File: src/rtl/universal_shift_register_if.sv
// Control, data and status bundle for universal_shift_register.
// The register side uses the slave modport and the controlling side uses master.
interface universal_shift_register_if #(
  parameter int WIDTH = 8
);
  localparam int CNT_W = $clog2(WIDTH);

  logic             en;
  logic [2:0]       mode;
  logic             sin_r;
  logic             sin_l;
  logic [WIDTH-1:0] pin;
  logic [WIDTH-1:0] q;
  logic             sout_r;
  logic             sout_l;
  logic [CNT_W-1:0] shift_cnt;
  logic             word_valid;

  modport master (
    output en, mode, sin_r, sin_l, pin,
    input  q, sout_r, sout_l, shift_cnt, word_valid
  );

  modport slave (
    input  en, mode, sin_r, sin_l, pin,
    output q, sout_r, sout_l, shift_cnt, word_valid
  );
endinterface

File: src/rtl/universal_shift_register.sv
// N-bit universal shift register: shift, rotate, load and clear, with a serial-shift
// counter that strobes word_valid in the cycle in which a complete serial word sits in q.
module universal_shift_register #(
  parameter int WIDTH = 8
) (
  input  logic                      clk,
  input  logic                      reset,
  universal_shift_register_if.slave bus
);
  localparam int CNT_W = $clog2(WIDTH);
  localparam logic [CNT_W-1:0] CNT_MAX = CNT_W'(WIDTH - 1);

  localparam logic [2:0] MODE_HOLD = 3'b000;
  localparam logic [2:0] MODE_SHR  = 3'b001;
  localparam logic [2:0] MODE_SHL  = 3'b010;
  localparam logic [2:0] MODE_ROR  = 3'b011;
  localparam logic [2:0] MODE_ROL  = 3'b100;
  localparam logic [2:0] MODE_LOAD = 3'b101;
  localparam logic [2:0] MODE_CLR  = 3'b110;

  logic [WIDTH-1:0] q_reg;
  logic [WIDTH-1:0] q_next;
  logic [CNT_W-1:0] cnt_reg;
  logic [CNT_W-1:0] cnt_next;
  logic             word_valid_reg;
  logic             word_valid_next;
  logic             serial_shift;

  logic [WIDTH-1:0] shr_vec;
  logic [WIDTH-1:0] shl_vec;
  logic [WIDTH-1:0] ror_vec;
  logic [WIDTH-1:0] rol_vec;

  // Per-bit candidate next values for the four serial movements.
  genvar gi;
  generate
    for (gi = 0; gi < WIDTH; gi++) begin : g_bits
      if (gi == WIDTH - 1) begin : g_msb
        assign shr_vec[gi] = bus.sin_r;
        assign ror_vec[gi] = q_reg[0];
      end else begin : g_upper
        assign shr_vec[gi] = q_reg[gi+1];
        assign ror_vec[gi] = q_reg[gi+1];
      end
      if (gi == 0) begin : g_lsb
        assign shl_vec[gi] = bus.sin_l;
        assign rol_vec[gi] = q_reg[WIDTH-1];
      end else begin : g_lower
        assign shl_vec[gi] = q_reg[gi-1];
        assign rol_vec[gi] = q_reg[gi-1];
      end
    end
  endgenerate

  always_comb begin
    q_next          = q_reg;
    cnt_next        = cnt_reg;
    word_valid_next = 1'b0;
    serial_shift    = 1'b0;
    case (bus.mode)
      MODE_HOLD: q_next = q_reg;
      MODE_SHR: begin
        q_next       = shr_vec;
        serial_shift = 1'b1;
      end
      MODE_SHL: begin
        q_next       = shl_vec;
        serial_shift = 1'b1;
      end
      MODE_ROR: q_next = ror_vec;
      MODE_ROL: q_next = rol_vec;
      MODE_LOAD: begin
        q_next   = bus.pin;
        cnt_next = '0;
      end
      MODE_CLR: begin
        q_next   = '0;
        cnt_next = '0;
      end
      default: q_next = q_reg;
    endcase
    // Left and right shifts share one counter, so mixed-direction words still complete.
    if (serial_shift) begin
      if (cnt_reg == CNT_MAX) begin
        cnt_next        = '0;
        word_valid_next = 1'b1;
      end else begin
        cnt_next = cnt_reg + CNT_W'(1);
      end
    end
  end

  always_ff @(posedge clk) begin
    if (reset) begin
      q_reg          <= '0;
      cnt_reg        <= '0;
      word_valid_reg <= 1'b0;
    end else if (bus.en) begin
      q_reg          <= q_next;
      cnt_reg        <= cnt_next;
      word_valid_reg <= word_valid_next;
    end else begin
      word_valid_reg <= 1'b0;
    end
  end

  assign bus.q          = q_reg;
  assign bus.sout_r     = q_reg[0];
  assign bus.sout_l     = q_reg[WIDTH-1];
  assign bus.shift_cnt  = cnt_reg;
  assign bus.word_valid = word_valid_reg;
endmodule

File: src/flat_wrapper.sv
// flat-port wrapper written by rule: the top's interface ports become plain ports
module universal_shift_register_flat 
#(
  parameter int WIDTH = 8
)
  (clk, reset, bus_en, bus_mode, bus_sin_r, bus_sin_l, bus_pin, bus_q, bus_sout_r, bus_sout_l, bus_shift_cnt, bus_word_valid);
  universal_shift_register_if #(.WIDTH(WIDTH)) bus_i ();
  input  logic clk;
  input  logic reset;
  input wire logic [$bits(bus_i.en)-1:0] bus_en;
  input wire logic [$bits(bus_i.mode)-1:0] bus_mode;
  input wire logic [$bits(bus_i.sin_r)-1:0] bus_sin_r;
  input wire logic [$bits(bus_i.sin_l)-1:0] bus_sin_l;
  input wire logic [$bits(bus_i.pin)-1:0] bus_pin;
  output wire logic [$bits(bus_i.q)-1:0] bus_q;
  output wire logic [$bits(bus_i.sout_r)-1:0] bus_sout_r;
  output wire logic [$bits(bus_i.sout_l)-1:0] bus_sout_l;
  output wire logic [$bits(bus_i.shift_cnt)-1:0] bus_shift_cnt;
  output wire logic [$bits(bus_i.word_valid)-1:0] bus_word_valid;
  assign bus_i.en = bus_en;
  assign bus_i.mode = bus_mode;
  assign bus_i.sin_r = bus_sin_r;
  assign bus_i.sin_l = bus_sin_l;
  assign bus_i.pin = bus_pin;
  assign bus_q = bus_i.q;
  assign bus_sout_r = bus_i.sout_r;
  assign bus_sout_l = bus_i.sout_l;
  assign bus_shift_cnt = bus_i.shift_cnt;
  assign bus_word_valid = bus_i.word_valid;
  universal_shift_register #(.WIDTH(WIDTH)) u_core (.clk(clk), .reset(reset), .bus(bus_i));
endmodule
File: config.mk
export PLATFORM = ihp-sg13g2
export DESIGN_NAME = universal_shift_register_flat
export DESIGN_NICKNAME = d
export VERILOG_FILES = /design/src/rtl/universal_shift_register_if.sv /design/src/rtl/universal_shift_register.sv /design/src/flat_wrapper.sv
export SDC_FILE = /design/constraint.sdc
export NUM_CORES = 1
export LEC_CHECK = 0
export ABC_AREA = 1
export BUFFER_PORTS_ARGS = -buffer_cell sg13g2_buf_2
export CORE_AREA = 30 30 93 96
export CTS_CLUSTER_DIAMETER = 40
export DETAILED_ROUTE_END_ITERATION = 8
export DIE_AREA = 0 0 123 126
export RECOVER_POWER = 100
export SYNTH_ARGS = -nofsm -noshare
export SYNTH_HDL_FRONTEND = slang
export SYNTH_SLANG_ARGS = --single-unit
File: constraint.sdc
create_clock -name clk -period 1.57 [get_ports clk]
set_input_delay 0.314 -clock clk [delete_from_list [all_inputs] [get_ports clk]]
set_output_delay 0.314 -clock clk [all_outputs]
set_load 0.05 [all_outputs]
# ---- After elaboration in Yosys (flattened, before gate mapping)
# Index checks and enable logic that the tools add are counted.
dict set report word_totals {
  reg_bits 12
  elab_cells 26
}
dict set report classes {
  addsub 1
  eq_ne 7
  muxes 6
  bitwise_logic 2
  reduce_logical 7
}
# operator count
set ops {}
lappend ops {{one-hot mux 8 bit (6 select lines)} 1}
lappend ops {{equality test 3 bit (second input constant)} 4}
lappend ops {{two-way mux 3 bit} 3}
lappend ops {{equality test 3 x 2 -> 1 bit (second input constant)} 2}
lappend ops {{nonzero test 6 bit} 1}
lappend ops {{AND reduction 2 bit} 2}
lappend ops {{OR reduction 2 bit} 2}
lappend ops {{adder 3 x 1 -> 3 bit (second input constant)} 1}
lappend ops {{equality test 3 x 1 -> 1 bit (second input constant)} 1}
lappend ops {{OR reduction 3 bit} 1}
lappend ops {{two-way mux 1 bit} 2}
lappend ops {{inverter 1 bit} 2}
lappend ops {{nonzero test 2 bit} 1}

# ---- Longest topological paths before layout
# Gate-level depths: netlist of the first run.
dict set report logic_depth {
  depth_word 5
  mapped_depth 9
}

# ---- Least setup slack after synthesis of the first run
# Ideal clock, no wire load.
dict set report synth_path {
  path_kind {in2reg}
  from {in bus_mode[1]}
  to {reg u_core.q_reg[0], in the netlist u_core.bus.q[0]}
  setup_ns 0.120
  arrival_ns 0.853
  required_ns 1.450
  slack_ns 0.596
  cell_stages 9
  path_buffers 2
  cell_sequence {buf_8 nor2_2 nand2_2 nand3_1 nand2_2 buf_8 nand2_2 nand2_1 nor2_1}
}
dict set report synth_via {
  elab_chain_cells 3
  word_cells_on_any_way 9
  classes_between {eq/ne: 6; mux: 1; reduce/logical: 2}
}
# element line
set synth_rtl {}
lappend synth_rtl {{start, declared} flat_wrapper.sv:11} ;# input wire logic [$bits(bus_i.mode)-1:0] bus_mode;
lappend synth_rtl {{equality test 3 x 1 -> 1 bit, or another cell as far along} universal_shift_register.sv:60} ;# case (bus.mode)
lappend synth_rtl {{nonzero test 6 bit (no line)} -}
lappend synth_rtl {{AND reduction 2 bit (no line)} -}
lappend synth_rtl {{end signal, assigned} universal_shift_register.sv:99} ;# q_reg <= q_next;
lappend synth_rtl {{end, declared} universal_shift_register.sv:21} ;# logic [WIDTH-1:0] q_reg;
# Several ways; a longest one is shown, not always the timed one.
# A chain may end at the register's enable or synchronous reset.

# ---- Worst setup path after layout of the first run
dict set report layout_path {
  from {in bus_mode[1]}
  to {reg u_core.q_reg[2], in the netlist u_core.bus.q[2]}
}
# Same word-level chain as after synthesis.

==> summary.md, run 1 <==
| Metric | Value |
|---|---|
| DRC | `0` |
| Critical path cell sequence | `buf_1, nor2_2, nand2_2, nand3_1, nand2_1, buf_1, nand2b_1, nand2_1, nor2_1` |
| Synth Register Bits | `12` |
| CTS Buf Count | `3` |
| Post-synthesis sequential area ratio | `39.23%` |
| Yosys Warn Count | `1` |
| Pins over their slew limit | `0` |
| Max incr delay on CP | `190 ps` |
| Static leakage | `0.1383 µW` |
| Post-CTS sizing | `0` |
| Setup CP Type | `primary input to register` |
| Synth cell types | `17` |
| Share of cells above drive strength 1 | `13.33%` |
| DR WL/cell | `20.36 µm` |
| Post-DRT Antenna Nets | `0` |
| Highest clock rate | `0.8880 GHz` |
| Mapped cell area | `1499 µm²` |
| Yosys top cell area share | `39.23%` |
| GRT overflow | `0` |
| Seq pwr share | `64.4%` |
| Drt first pass iters | `4` |
| Unrepaired setup endpoints after global routing | `false` |
| Logic pwr share | `21.1%` |
| Critical Path Source Type | `primary input` |
| Area occupied by multi-input gates | `776.6 µm²` |
| Final Cycle Share | `71.73%` |
| Max Root-Sink Buffers | `2` |
| Peak supply drop | `3921 µV` |
| Average footprint of a synthesized cell | `12.09 µm²` |
| Cts hold-fix bufs | `0` |
| PortBufs | `29` |
| Main flop type after synthesis | `dfrbpq_1` |
| Hold Path Cell Cnt | `2` |
| CP max-delay cell | `buf_1` |
| Crit path max-delay family | `simple AND/OR/NAND/NOR gates` |
| Overall Global Routing Usage | `3.105%` |
| Tap cells | `0` |
| Die width | `123 µm` |
| Worst Path Required | `1620 ps` |
| CTS Sinks | `12` |
| Clock latency on the worst-skew pair | `170 ps` |
| N_diodes | `0` |
| Ports | `30` |
| Fillers | `288` |
| Slew headroom | `89.76%` |
| Core area | `4010 µm²` |
| Final net count | `183` |
| Total Wirelength | `3360 µm` |
| GPL Wtd Cong | `0.4964` |
| Largest cells by area after synthesis | `dfrbpq_1 (39%), nand2_1 (17%), nor2_1 (11%), nand3_1 (7.3%), inv_1 (3.6%)` |
| Num rows | `17` |
| Post-CTS Repair Setup Buffers | `0` |
| Via Count | `803` |
| TritonCTS clock tree | `done` |
| Crit path max fanout | `8` |
| Initial drt markers | `24` |
| Post-synth top area cell | `dfrbpq_1` |
| Total buffers and inverters traversed by the critical path | `2` |
| Die area | `15500 µm²` |
| Net Sw Frac | `25.01%` |
| Vias in the first global route | `800` |
| Worst-Margin Slew | `256.9 ps` |
| Vias per cell | `4.867` |
| Total power | `693.4 µW` |
| Max Cap Viol | `0` |
| Pwr Density | `387.2 nW/µm²` |
| Root Driver | `buf_2` |
| First-pass GRT wire length | `5227 µm` |
| Period minus WS final | `1126 ps` |
| Setup total negative slack | `0 ps` |
| Post-Syn Instances | `124` |
| Max-fanout violation count | `0` |
| Internal | `519.8 µW` |
| Hold WC Path Type | `primary input to register` |
| Pre-CTS setup slack | `365.4 ps` |
| Clk pin slew, worst setup/hold paths | `70 ps` |
| Metal2 WL | `1918 µm` |
| Worst Clk Skew | `4.792 ps` |
| Cell with the most instances after synthesis | `nand2_1` |
| Largest register FFs | `8` |
| Initial antenna violation count | `0` |
| WL Metal4 | `31 µm` |
| Metal3 WL post-DR | `1410 µm` |
| R2r worst-path depth | `6` |
| Synth cell count leaders | `nand2_1 (36), nor2_1 (23), dfrbpq_1 (12), nand3_1 (12), inv_1 (10)` |
| Register area | `587.9 µm²` |
| Status | `completed` |
| Hold Vio Cnt, Final | `0` |
| Clk pwr share | `14.5%` |
| Initial core utilization | `37.38%` |
| PnR worst setup slack | `443.9 ps` |
| Worst Path Arrival | `1170 ps` |
| HPWL after DPL | `2835 µm` |
| CTS HTree Levels | `1` |
| Area Overhead vs Synth | `19.49%` |
| Sw Pwr | `173.4 µW` |
| Endpoint class of the critical path | `register` |
| WP depth | `9` |
| Total setup violations reported at the end of the flow | `0` |
| Die H | `126 µm` |
| Largest net degree at the start of global routing | `9` |
worst register-to-register path, delay by kind of cell (launching register included):
kind | cells | stage delay, ps
DFF | 1 | 230
buffers and inverters | 1 | 70
and+or+nand+nor | 5 | 310
cells in the final DEF (no fill, tap or decap):
| cell | instances |
|---|---|
| buf_1 | 17 |
| nand2_2 | 3 |
| tiehi | 12 |
| nor3_1 | 4 |
| nand2_1 | 37 |
| dfrbpq_1 | 12 |
| nor2_1 | 23 |
| nand3_1 | 12 |
| nor4_1 | 1 |
| buf_2 | 17 |
| xnor2_1 | 1 |
| inv_2 | 1 |
| nor2_2 | 1 |
| nor2b_1 | 4 |
| inv_1 | 10 |
| a21oi_1 | 5 |
| nand2b_1 | 5 |
final timing paths:
path                            slack [ps]                            startpoint                              endpoint
worst max-delay path                   440                           bus_mode[1]          u_core.bus.q[2]$_SDFFE_PP0P_
worst min-delay path                   290                                 reset  u_core.bus.shift_cnt[2]$_SDFFE_PP0P_
worst max register to register         840          u_core.bus.q[0]$_SDFFE_PP0P_          u_core.bus.q[7]$_SDFFE_PP0P_
worst min register to register         320  u_core.bus.shift_cnt[2]$_SDFFE_PP0P_  u_core.bus.shift_cnt[2]$_SDFFE_PP0P_
cell type report:
| class | count | share of cell area [%] |
|---|---|---|
| Multi-Input combinational cell | 96 | 43.36 |
| Sequential cell | 12 | 32.83 |
| Timing Repair Buffer | 31 | 13.98 |
| Tie cell | 12 | 4.863 |
| Inverter | 11 | 3.445 |
| Clock buffer | 3 | 1.520 |
per-layer routing:
layer	up-vias	global-route usage, %	part of all wire, %
Metal1	463	-	-
Metal5	-	0	0
Metal3	6	4.480	42
Metal4	0	0	0.92
Metal2	334	8.455	57
cells by family after synthesis:
group | after synthesis | synth area share [%]
other cells | 1 | 0.4843
simple gates | 90 | 48.06
xor+xnor | 1 | 0.9685
buf+inv | 15 | 8.232
flops | 12 | 39.23
compound gates | 5 | 3.027
per-stage QoR:
step | std cells | area, µm² | utilization (%) | hold slack [ps]
4_1_cts | 165 | 1822 | 45.43 | 280.8
2_1_floorplan | 135 | 1579 | - | 372.7
5_1_grt | 165 | 1791 | 44.66 | 278.8
6_report | 165 | 1791 | 44.66 | 292.3
3_3_place_gp | 162 | 1794 | 44.75 | 293.6
3_5_place_dp | 162 | 1794 | 44.75 | 303.8
power groups by stage:
stage / clock, µW / combinational [µW] / sequential, µW
final: 101 / 146 / 446
after global routing: 116 / 163 / 448
after CTS: 107 / 155 / 447
after detailed placement: 0 / 155 / 456
after global placement: 0 / 153 / 455
after floorplan: 0 / 80.7 / 485
No activity file was read; power rests on OpenSTA's default activity.
==> run 2, diff against run 1 <==
- clock period: 1.57 -> 1.1 ns (I/O delays scaled with it)
==> summary.md, run 2 (same netlist as run 1, synthesis figures left out) <==
| Metric | Value |
|---|---|
| Status | `completed` |
| Hold Path Origin | `reset` |
| Die width | `123 µm (unchanged)` |
| Initial core utilization | `37.38% (unchanged)` |
| CTS Sinks | `12 (unchanged)` |
| Cts hold-fix bufs | `0 (unchanged)` |
| Final net count | `185 (+1.1%)` |
| Clk pin slew, worst setup/hold paths | `70 ps (about the same)` |
| PortBufs | `29 (unchanged)` |
| Hold Path Cell Cnt | `2 (unchanged)` |
| CP max-delay cell | `buf_1` |
| Overall Global Routing Usage | `3.015% (-0.090 points)` |
| Critical path cell sequence | `buf_1, xnor2_1, nand3_1, nand2_2, buf_1, nand2b_1, nand2_1, nor2_1` |
| Worst Setup SP | `bus_mode[1]` |
| Share of cells above drive strength 1 | `14.37% (+1.0 points)` |
| Static leakage | `0.1398 µW (+1.1%)` |
| R2r setup slk | `400 ps (-440 ps)` |
| Reg-to-reg endpoint | `u_core.bus.word_valid$_SDFF_PP0_` |
| Hold WC Path Type | `primary input to register` |
| Largest register FFs | `8 (unchanged)` |
| Commonest non-fill, non-tap cells in the layout | `nand2_1 (36), nor2_1 (23), buf_2 (18), buf_1 (18)` |
| Worst Path Arrival | `1030 ps (-140 ps)` |
| Pwr Density | `550.7 nW/µm² (+42%)` |
| Ports | `30 (unchanged)` |
| Tap cells | `0 (unchanged)` |
| Max Cap Viol | `0 (unchanged)` |
| Post-CTS sizing | `0 (unchanged)` |
| DRC | `0 (unchanged)` |
| Via Count | `800 (-0.37%)` |
| Die area | `15500 µm² (unchanged)` |
| Core area | `4010 µm² (unchanged)` |
| Endpoint class of the critical path | `register` |
| Total setup violations reported at the end of the flow | `0 (unchanged)` |
| Crit Reg-Reg Startpoint | `u_core.bus.shift_cnt[0]$_SDFFE_PP0P_` |
| First-pass GRT wire length | `5176 µm (-0.98%)` |
| Area Overhead vs Synth | `20.82%` |
| Post-Route Utilization | `45.16% (+0.50 points)` |
| Largest net degree at the start of global routing | `9 (unchanged)` |
| Highest clock rate | `1.035 GHz` |
| Most common cell after layout, fill and taps aside | `nand2_1` |
| Initial drt markers | `26 (+8.3%)` |
| Worst-Margin Slew | `223.1 ps (-33.80 ps)` |
| Pre-CTS setup slack | `-9.246 ps (-374.6 ps)` |
| HPWL after DPL | `2834 µm (about the same)` |
| Die H | `126 µm (unchanged)` |
| Post-CTS Repair Setup Buffers | `0 (unchanged)` |
| Crit path max fanout | `8 (unchanged)` |
| Pins over their slew limit | `0 (unchanged)` |
| Unrepaired setup endpoints after global routing | `false` |
| GPL Wtd Cong | `0.4973 (+0.18%)` |
| Worst Clk Skew | `1.561 ps (-3.230 ps)` |
| DR WL/cell | `20.32 µm (-0.20%)` |
| Hold path endpoint | `u_core.bus.shift_cnt[2]$_SDFFE_PP0P_` |
| Num rows | `17 (unchanged)` |
| Max Root-Sink Buffers | `2 (unchanged)` |
| Hold Vio Cnt, Final | `0 (unchanged)` |
| Total buffers and inverters traversed by the critical path | `2 (unchanged)` |
| Initial antenna violation count | `0 (unchanged)` |
| Setup total negative slack | `0 ps (unchanged)` |
| CP most frequent cell | `buf_1` |
| Vias in the first global route | `821 (+2.6%)` |
| Period minus WS final | `965.9 ps` |
| Post-DRT Antenna Nets | `0 (unchanged)` |
| Final Cycle Share | `87.81%` |
| Root Driver | `buf_2` |
| N_diodes | `0 (unchanged)` |
| CTS HTree Levels | `1 (unchanged)` |
| TritonCTS clock tree | `done` |
| CTS Buf Count | `3 (unchanged)` |
| Total Wirelength | `3394 µm (+1.0%)` |
| Vias per cell | `4.790 (-1.6%)` |
| R2r worst-path depth | `4 (-2)` |
| Worst Path Required | `1160 ps (-460 ps)` |
| Post-route cell area | `1811 µm² (+1.1%)` |
| Drt first pass iters | `4 (unchanged)` |
| Max-fanout violation count | `0 (unchanged)` |
| GRT overflow | `0 (unchanged)` |
| PnR worst setup slack | `134.1 ps (-309.8 ps)` |
| Peak supply drop | `3116 µV (-21%)` |
| Critical Path Source Type | `primary input` |
| Placed instance area | `1811 µm² (+0.91%)` |
| Crit path max-delay family | `simple AND/OR/NAND/NOR gates` |
| Max incr delay on CP | `170 ps (-20 ps)` |
| Setup CP Type | `primary input to register` |
| Slew headroom | `91.10% (+1.3 points)` |
| Clock latency on the worst-skew pair | `170 ps (about the same)` |
[run 2: cell types whose count changed in the layout (fill, tap and decap cells not counted), sizes merged]
cell  previous run  this run
buf             34        36
[run 2: layout make-up]
type                            count  area [µm²]
Fill cell                         273        2199
Multi-Input combinational cell     96       780.2
Sequential cell                    12       587.9
Timing Repair Buffer               33       266.7
Tie cell                           12       87.09
Inverter                           11       61.69
Clock buffer                        3       27.22
[run 2: layer usage]
metal	wire [µm]	share of wire, %	GRT usage, %
Metal4	37	1.1	0
Metal2	1920	57	8.097
Metal5	0	0	0
Metal3	1437	42	4.435
[run 2: worst max path at each step]
stage,to,cells after the start,slack [ps]
after floorplan,u_core.bus.q[0]$_SDFFE_PP0P_,9,220
after global placement,u_core.bus.q[4]$_SDFFE_PP0P_,9,20
after detailed placement,u_core.bus.q[3]$_SDFFE_PP0P_,9,-9
after CTS,u_core.bus.q[3]$_SDFFE_PP0P_,9,170
after global routing,u_core.bus.q[2]$_SDFFE_PP0P_,8,70
final,u_core.bus.q[3]$_SDFFE_PP0P_,8,130
[run 2: stage by stage]
step           instances  hold WS (ps)  power [µW]
4_1_cts              167         183.2        1018
5_1_grt              167         188.0        1042
3_5_place_dp         164         305.5       873.7
6_report             167         196.7       997.2
3_3_place_gp         164         291.2       870.6
2_1_floorplan        135         278.7       806.6
[run 2: power breakdown]
part           internal (µW)  total (µW)  switching, µW
Sequential               620         637           16.9
Clock                   54.9         147           92.2
Combinational           68.6         213            144
Total                    744         997            254
==> run 3, diff against run 2 <==
--- a/config.mk
+++ b/config.mk
@@ -13,4 +13,6 @@
 export DIE_AREA = 0 0 123 126
 export RECOVER_POWER = 100
+export SETUP_SLACK_MARGIN = 0.4
+export SKIP_CTS_REPAIR_TIMING = 1
 export SYNTH_ARGS = -nofsm -noshare
 export SYNTH_HDL_FRONTEND = slang
==> constraint.sdc (replaced) <==
create_clock -name clk -period 1.1 [get_ports clk]
set_input_delay 0.22 -clock clk [delete_from_list [all_inputs] [get_ports clk]]
set_output_delay 0.22 -clock clk [all_outputs]
set_load 0.01 [all_outputs]
==> summary.md, run 3 (same netlist as run 1, synthesis figures left out) <==
| Metric | Value |
|---|---|
| Setup total negative slack | `0 ps (unchanged)` |
| Initial drt markers | `31 (+19%)` |
| Die width | `123 µm (unchanged)` |
| Vias per cell | `4.768 (-0.47%)` |
| PnR worst setup slack | `182.0 ps (+47.94 ps)` |
| Hold WC Path Type | `primary input to register` |
| Final Cycle Share | `83.45% (-4.4 points)` |
| Total Wirelength | `3756 µm (+11%)` |
| Total power | `1021 µW (+2.4%)` |
| Root Driver | `buf_2` |
| Worst Clk Skew | `4.163 ps (+2.601 ps)` |
| Setup CP Type | `primary input to register` |
| Endpoint class of the critical path | `register` |
| Period minus WS final | `918.0 ps (-47.94 ps)` |
| Critical Path Source Type | `primary input` |
| HPWL after DPL | `2831 µm (-0.10%)` |
| Most common cell after layout, fill and taps aside | `nand2_1` |
| Commonest non-fill, non-tap cells in the layout | `nand2_1 (33), buf_1 (23), nor2_1 (19)` |
| Final net count | `199 (+7.6%)` |
| Die H | `126 µm (unchanged)` |
| Share of cells above drive strength 1 | `23.20% (+8.8 points)` |
| CTS Buf Count | `3 (unchanged)` |
| Die area | `15500 µm² (unchanged)` |
| Post-DRT Antenna Nets | `0 (unchanged)` |
| GPL Wtd Cong | `0.5028 (+1.1%)` |
| Crit path max fanout | `7 (-1)` |
| Status | `completed` |
| Worst Path Required | `1150 ps (about the same)` |
| First-pass GRT wire length | `5220 µm (+0.85%)` |
| Area Overhead vs Synth | `44.07%` |
| Unrepaired setup endpoints after global routing | `true` |
| Pre-CTS setup slack | `91.56 ps (+100.8 ps)` |
| Core area | `4010 µm² (unchanged)` |
| CTS Sinks | `12 (unchanged)` |
| Worst-Margin Slew | `189.8 ps (-33.30 ps)` |
| Initial core utilization | `37.38% (unchanged)` |
| Post-Route Utilization | `53.85% (+8.7 points)` |
| Tap cells | `0 (unchanged)` |
| Vias in the first global route | `818 (-0.37%)` |
| Max Cap Viol | `0 (unchanged)` |
| DRC | `0 (unchanged)` |
| Pwr Density | `472.9 nW/µm² (-14%)` |
| Largest register FFs | `8 (unchanged)` |
| Static leakage | `0.1249 µW (-11%)` |
| Total setup violations reported at the end of the flow | `0 (unchanged)` |
| TritonCTS clock tree | `done` |
| Drt first pass iters | `4 (unchanged)` |
| CTS HTree Levels | `1 (unchanged)` |
| Clock latency on the worst-skew pair | `170 ps (about the same)` |
| DR WL/cell | `20.75 µm (+2.1%)` |
| Num rows | `17 (unchanged)` |
| Pins over their slew limit | `0 (unchanged)` |
| Via Count | `863 (+7.9%)` |
| Overall Global Routing Usage | `3.028% (+0.013 points)` |
| Initial antenna violation count | `0 (unchanged)` |
| Largest net degree at the start of global routing | `9 (unchanged)` |
| Hold Vio Cnt, Final | `0 (unchanged)` |
| Worst Path Arrival | `970 ps (-60 ps)` |
| Slew headroom | `92.43% (+1.3 points)` |
| Max Root-Sink Buffers | `2 (unchanged)` |
| Ports | `30 (unchanged)` |
| Clk pin slew, worst setup/hold paths | `70 ps (about the same)` |
| Highest clock rate | `1.089 GHz (+5.2%)` |
| Max-fanout violation count | `0 (unchanged)` |
| PortBufs | `29 (unchanged)` |
| N_diodes | `0 (unchanged)` |
| GRT overflow | `0 (unchanged)` |
| Peak supply drop | `3070 µV (-1.5%)` |
==> run 3: cell count changes in the layout (fill, tap and decap cells not counted), moves of 2 or more <==
cell | before | now
buf_2 | 18 | 16
buf_1 | 18 | 23
nand2_1 | 36 | 33
nor2_2 | 1 | 5
nor2_1 | 23 | 19
nand2_2 | 4 | 7
buf_8 | 0 | 10
==> run 3: cell type report <==
| type | instances | area, µm² |
|---|---|---|
| clock buffers | 3 | 27.22 |
| inverters | 11 | 72.58 |
| flip-flops and latches | 12 | 587.9 |
| multi-input cells | 96 | 818.3 |
| tie cells | 12 | 87.09 |
| fillers | 263 | 1851 |
| repair buffers | 47 | 566.1 |
==> run 3: power by group <==
part,internal [µW],switching [µW],total (µW)
combinational,123,113,235
clock,54.9,92.9,148
sequential,620,17.7,638
==> run 3: per-stage QoR <==
stage               area, µm²  hold slack [ps]  cells
floorplan                1608            278.7    135
global placement         1823            293.6    163
detailed placement       1823            300.9    163
CTS                      1851            190.0    166
global route             2159            169.0    181
finish                   2159            181.2    181
==> run 3: metal layers <==
layer | track usage [%] | wire, µm | part of all wire [%] | vias up
Metal5 | 0 | 0 | 0 | -
Metal4 | 0 | 69 | 1.8 | 0
Metal3 | 4.660 | 1488 | 40 | 8
Metal2 | 7.858 | 2198 | 59 | 356
Metal1 | - | - | - | 499
==> run 3: path summary, 6_finish.rpt <==
| path | startpoint | to | slack (ps) | depth (start not counted) |
|---|---|---|---|---|
| worst max-delay path | bus_mode[1] | u_core.bus.shift_cnt[1]$_SDFFE_PP0P_ | 180 | 8 |
| worst min-delay path | bus_mode[2] | u_core.bus.word_valid$_SDFF_PP0_ | 180 | 2 |
| worst min register to register | u_core.bus.shift_cnt[0]$_SDFFE_PP0P_ | u_core.bus.shift_cnt[0]$_SDFFE_PP0P_ | 370 | 2 |
| worst max register to register | u_core.bus.shift_cnt[0]$_SDFFE_PP0P_ | u_core.bus.word_valid$_SDFF_PP0_ | 370 | 4 |
==> run 3: critical path: stages <==
cell     delay (ps)
buf_1           140
xnor2_1         130
buf_1            90
nor2b_1         140
nand2_2          70
inv_1            60
nor2_2           40
nor3_2           80
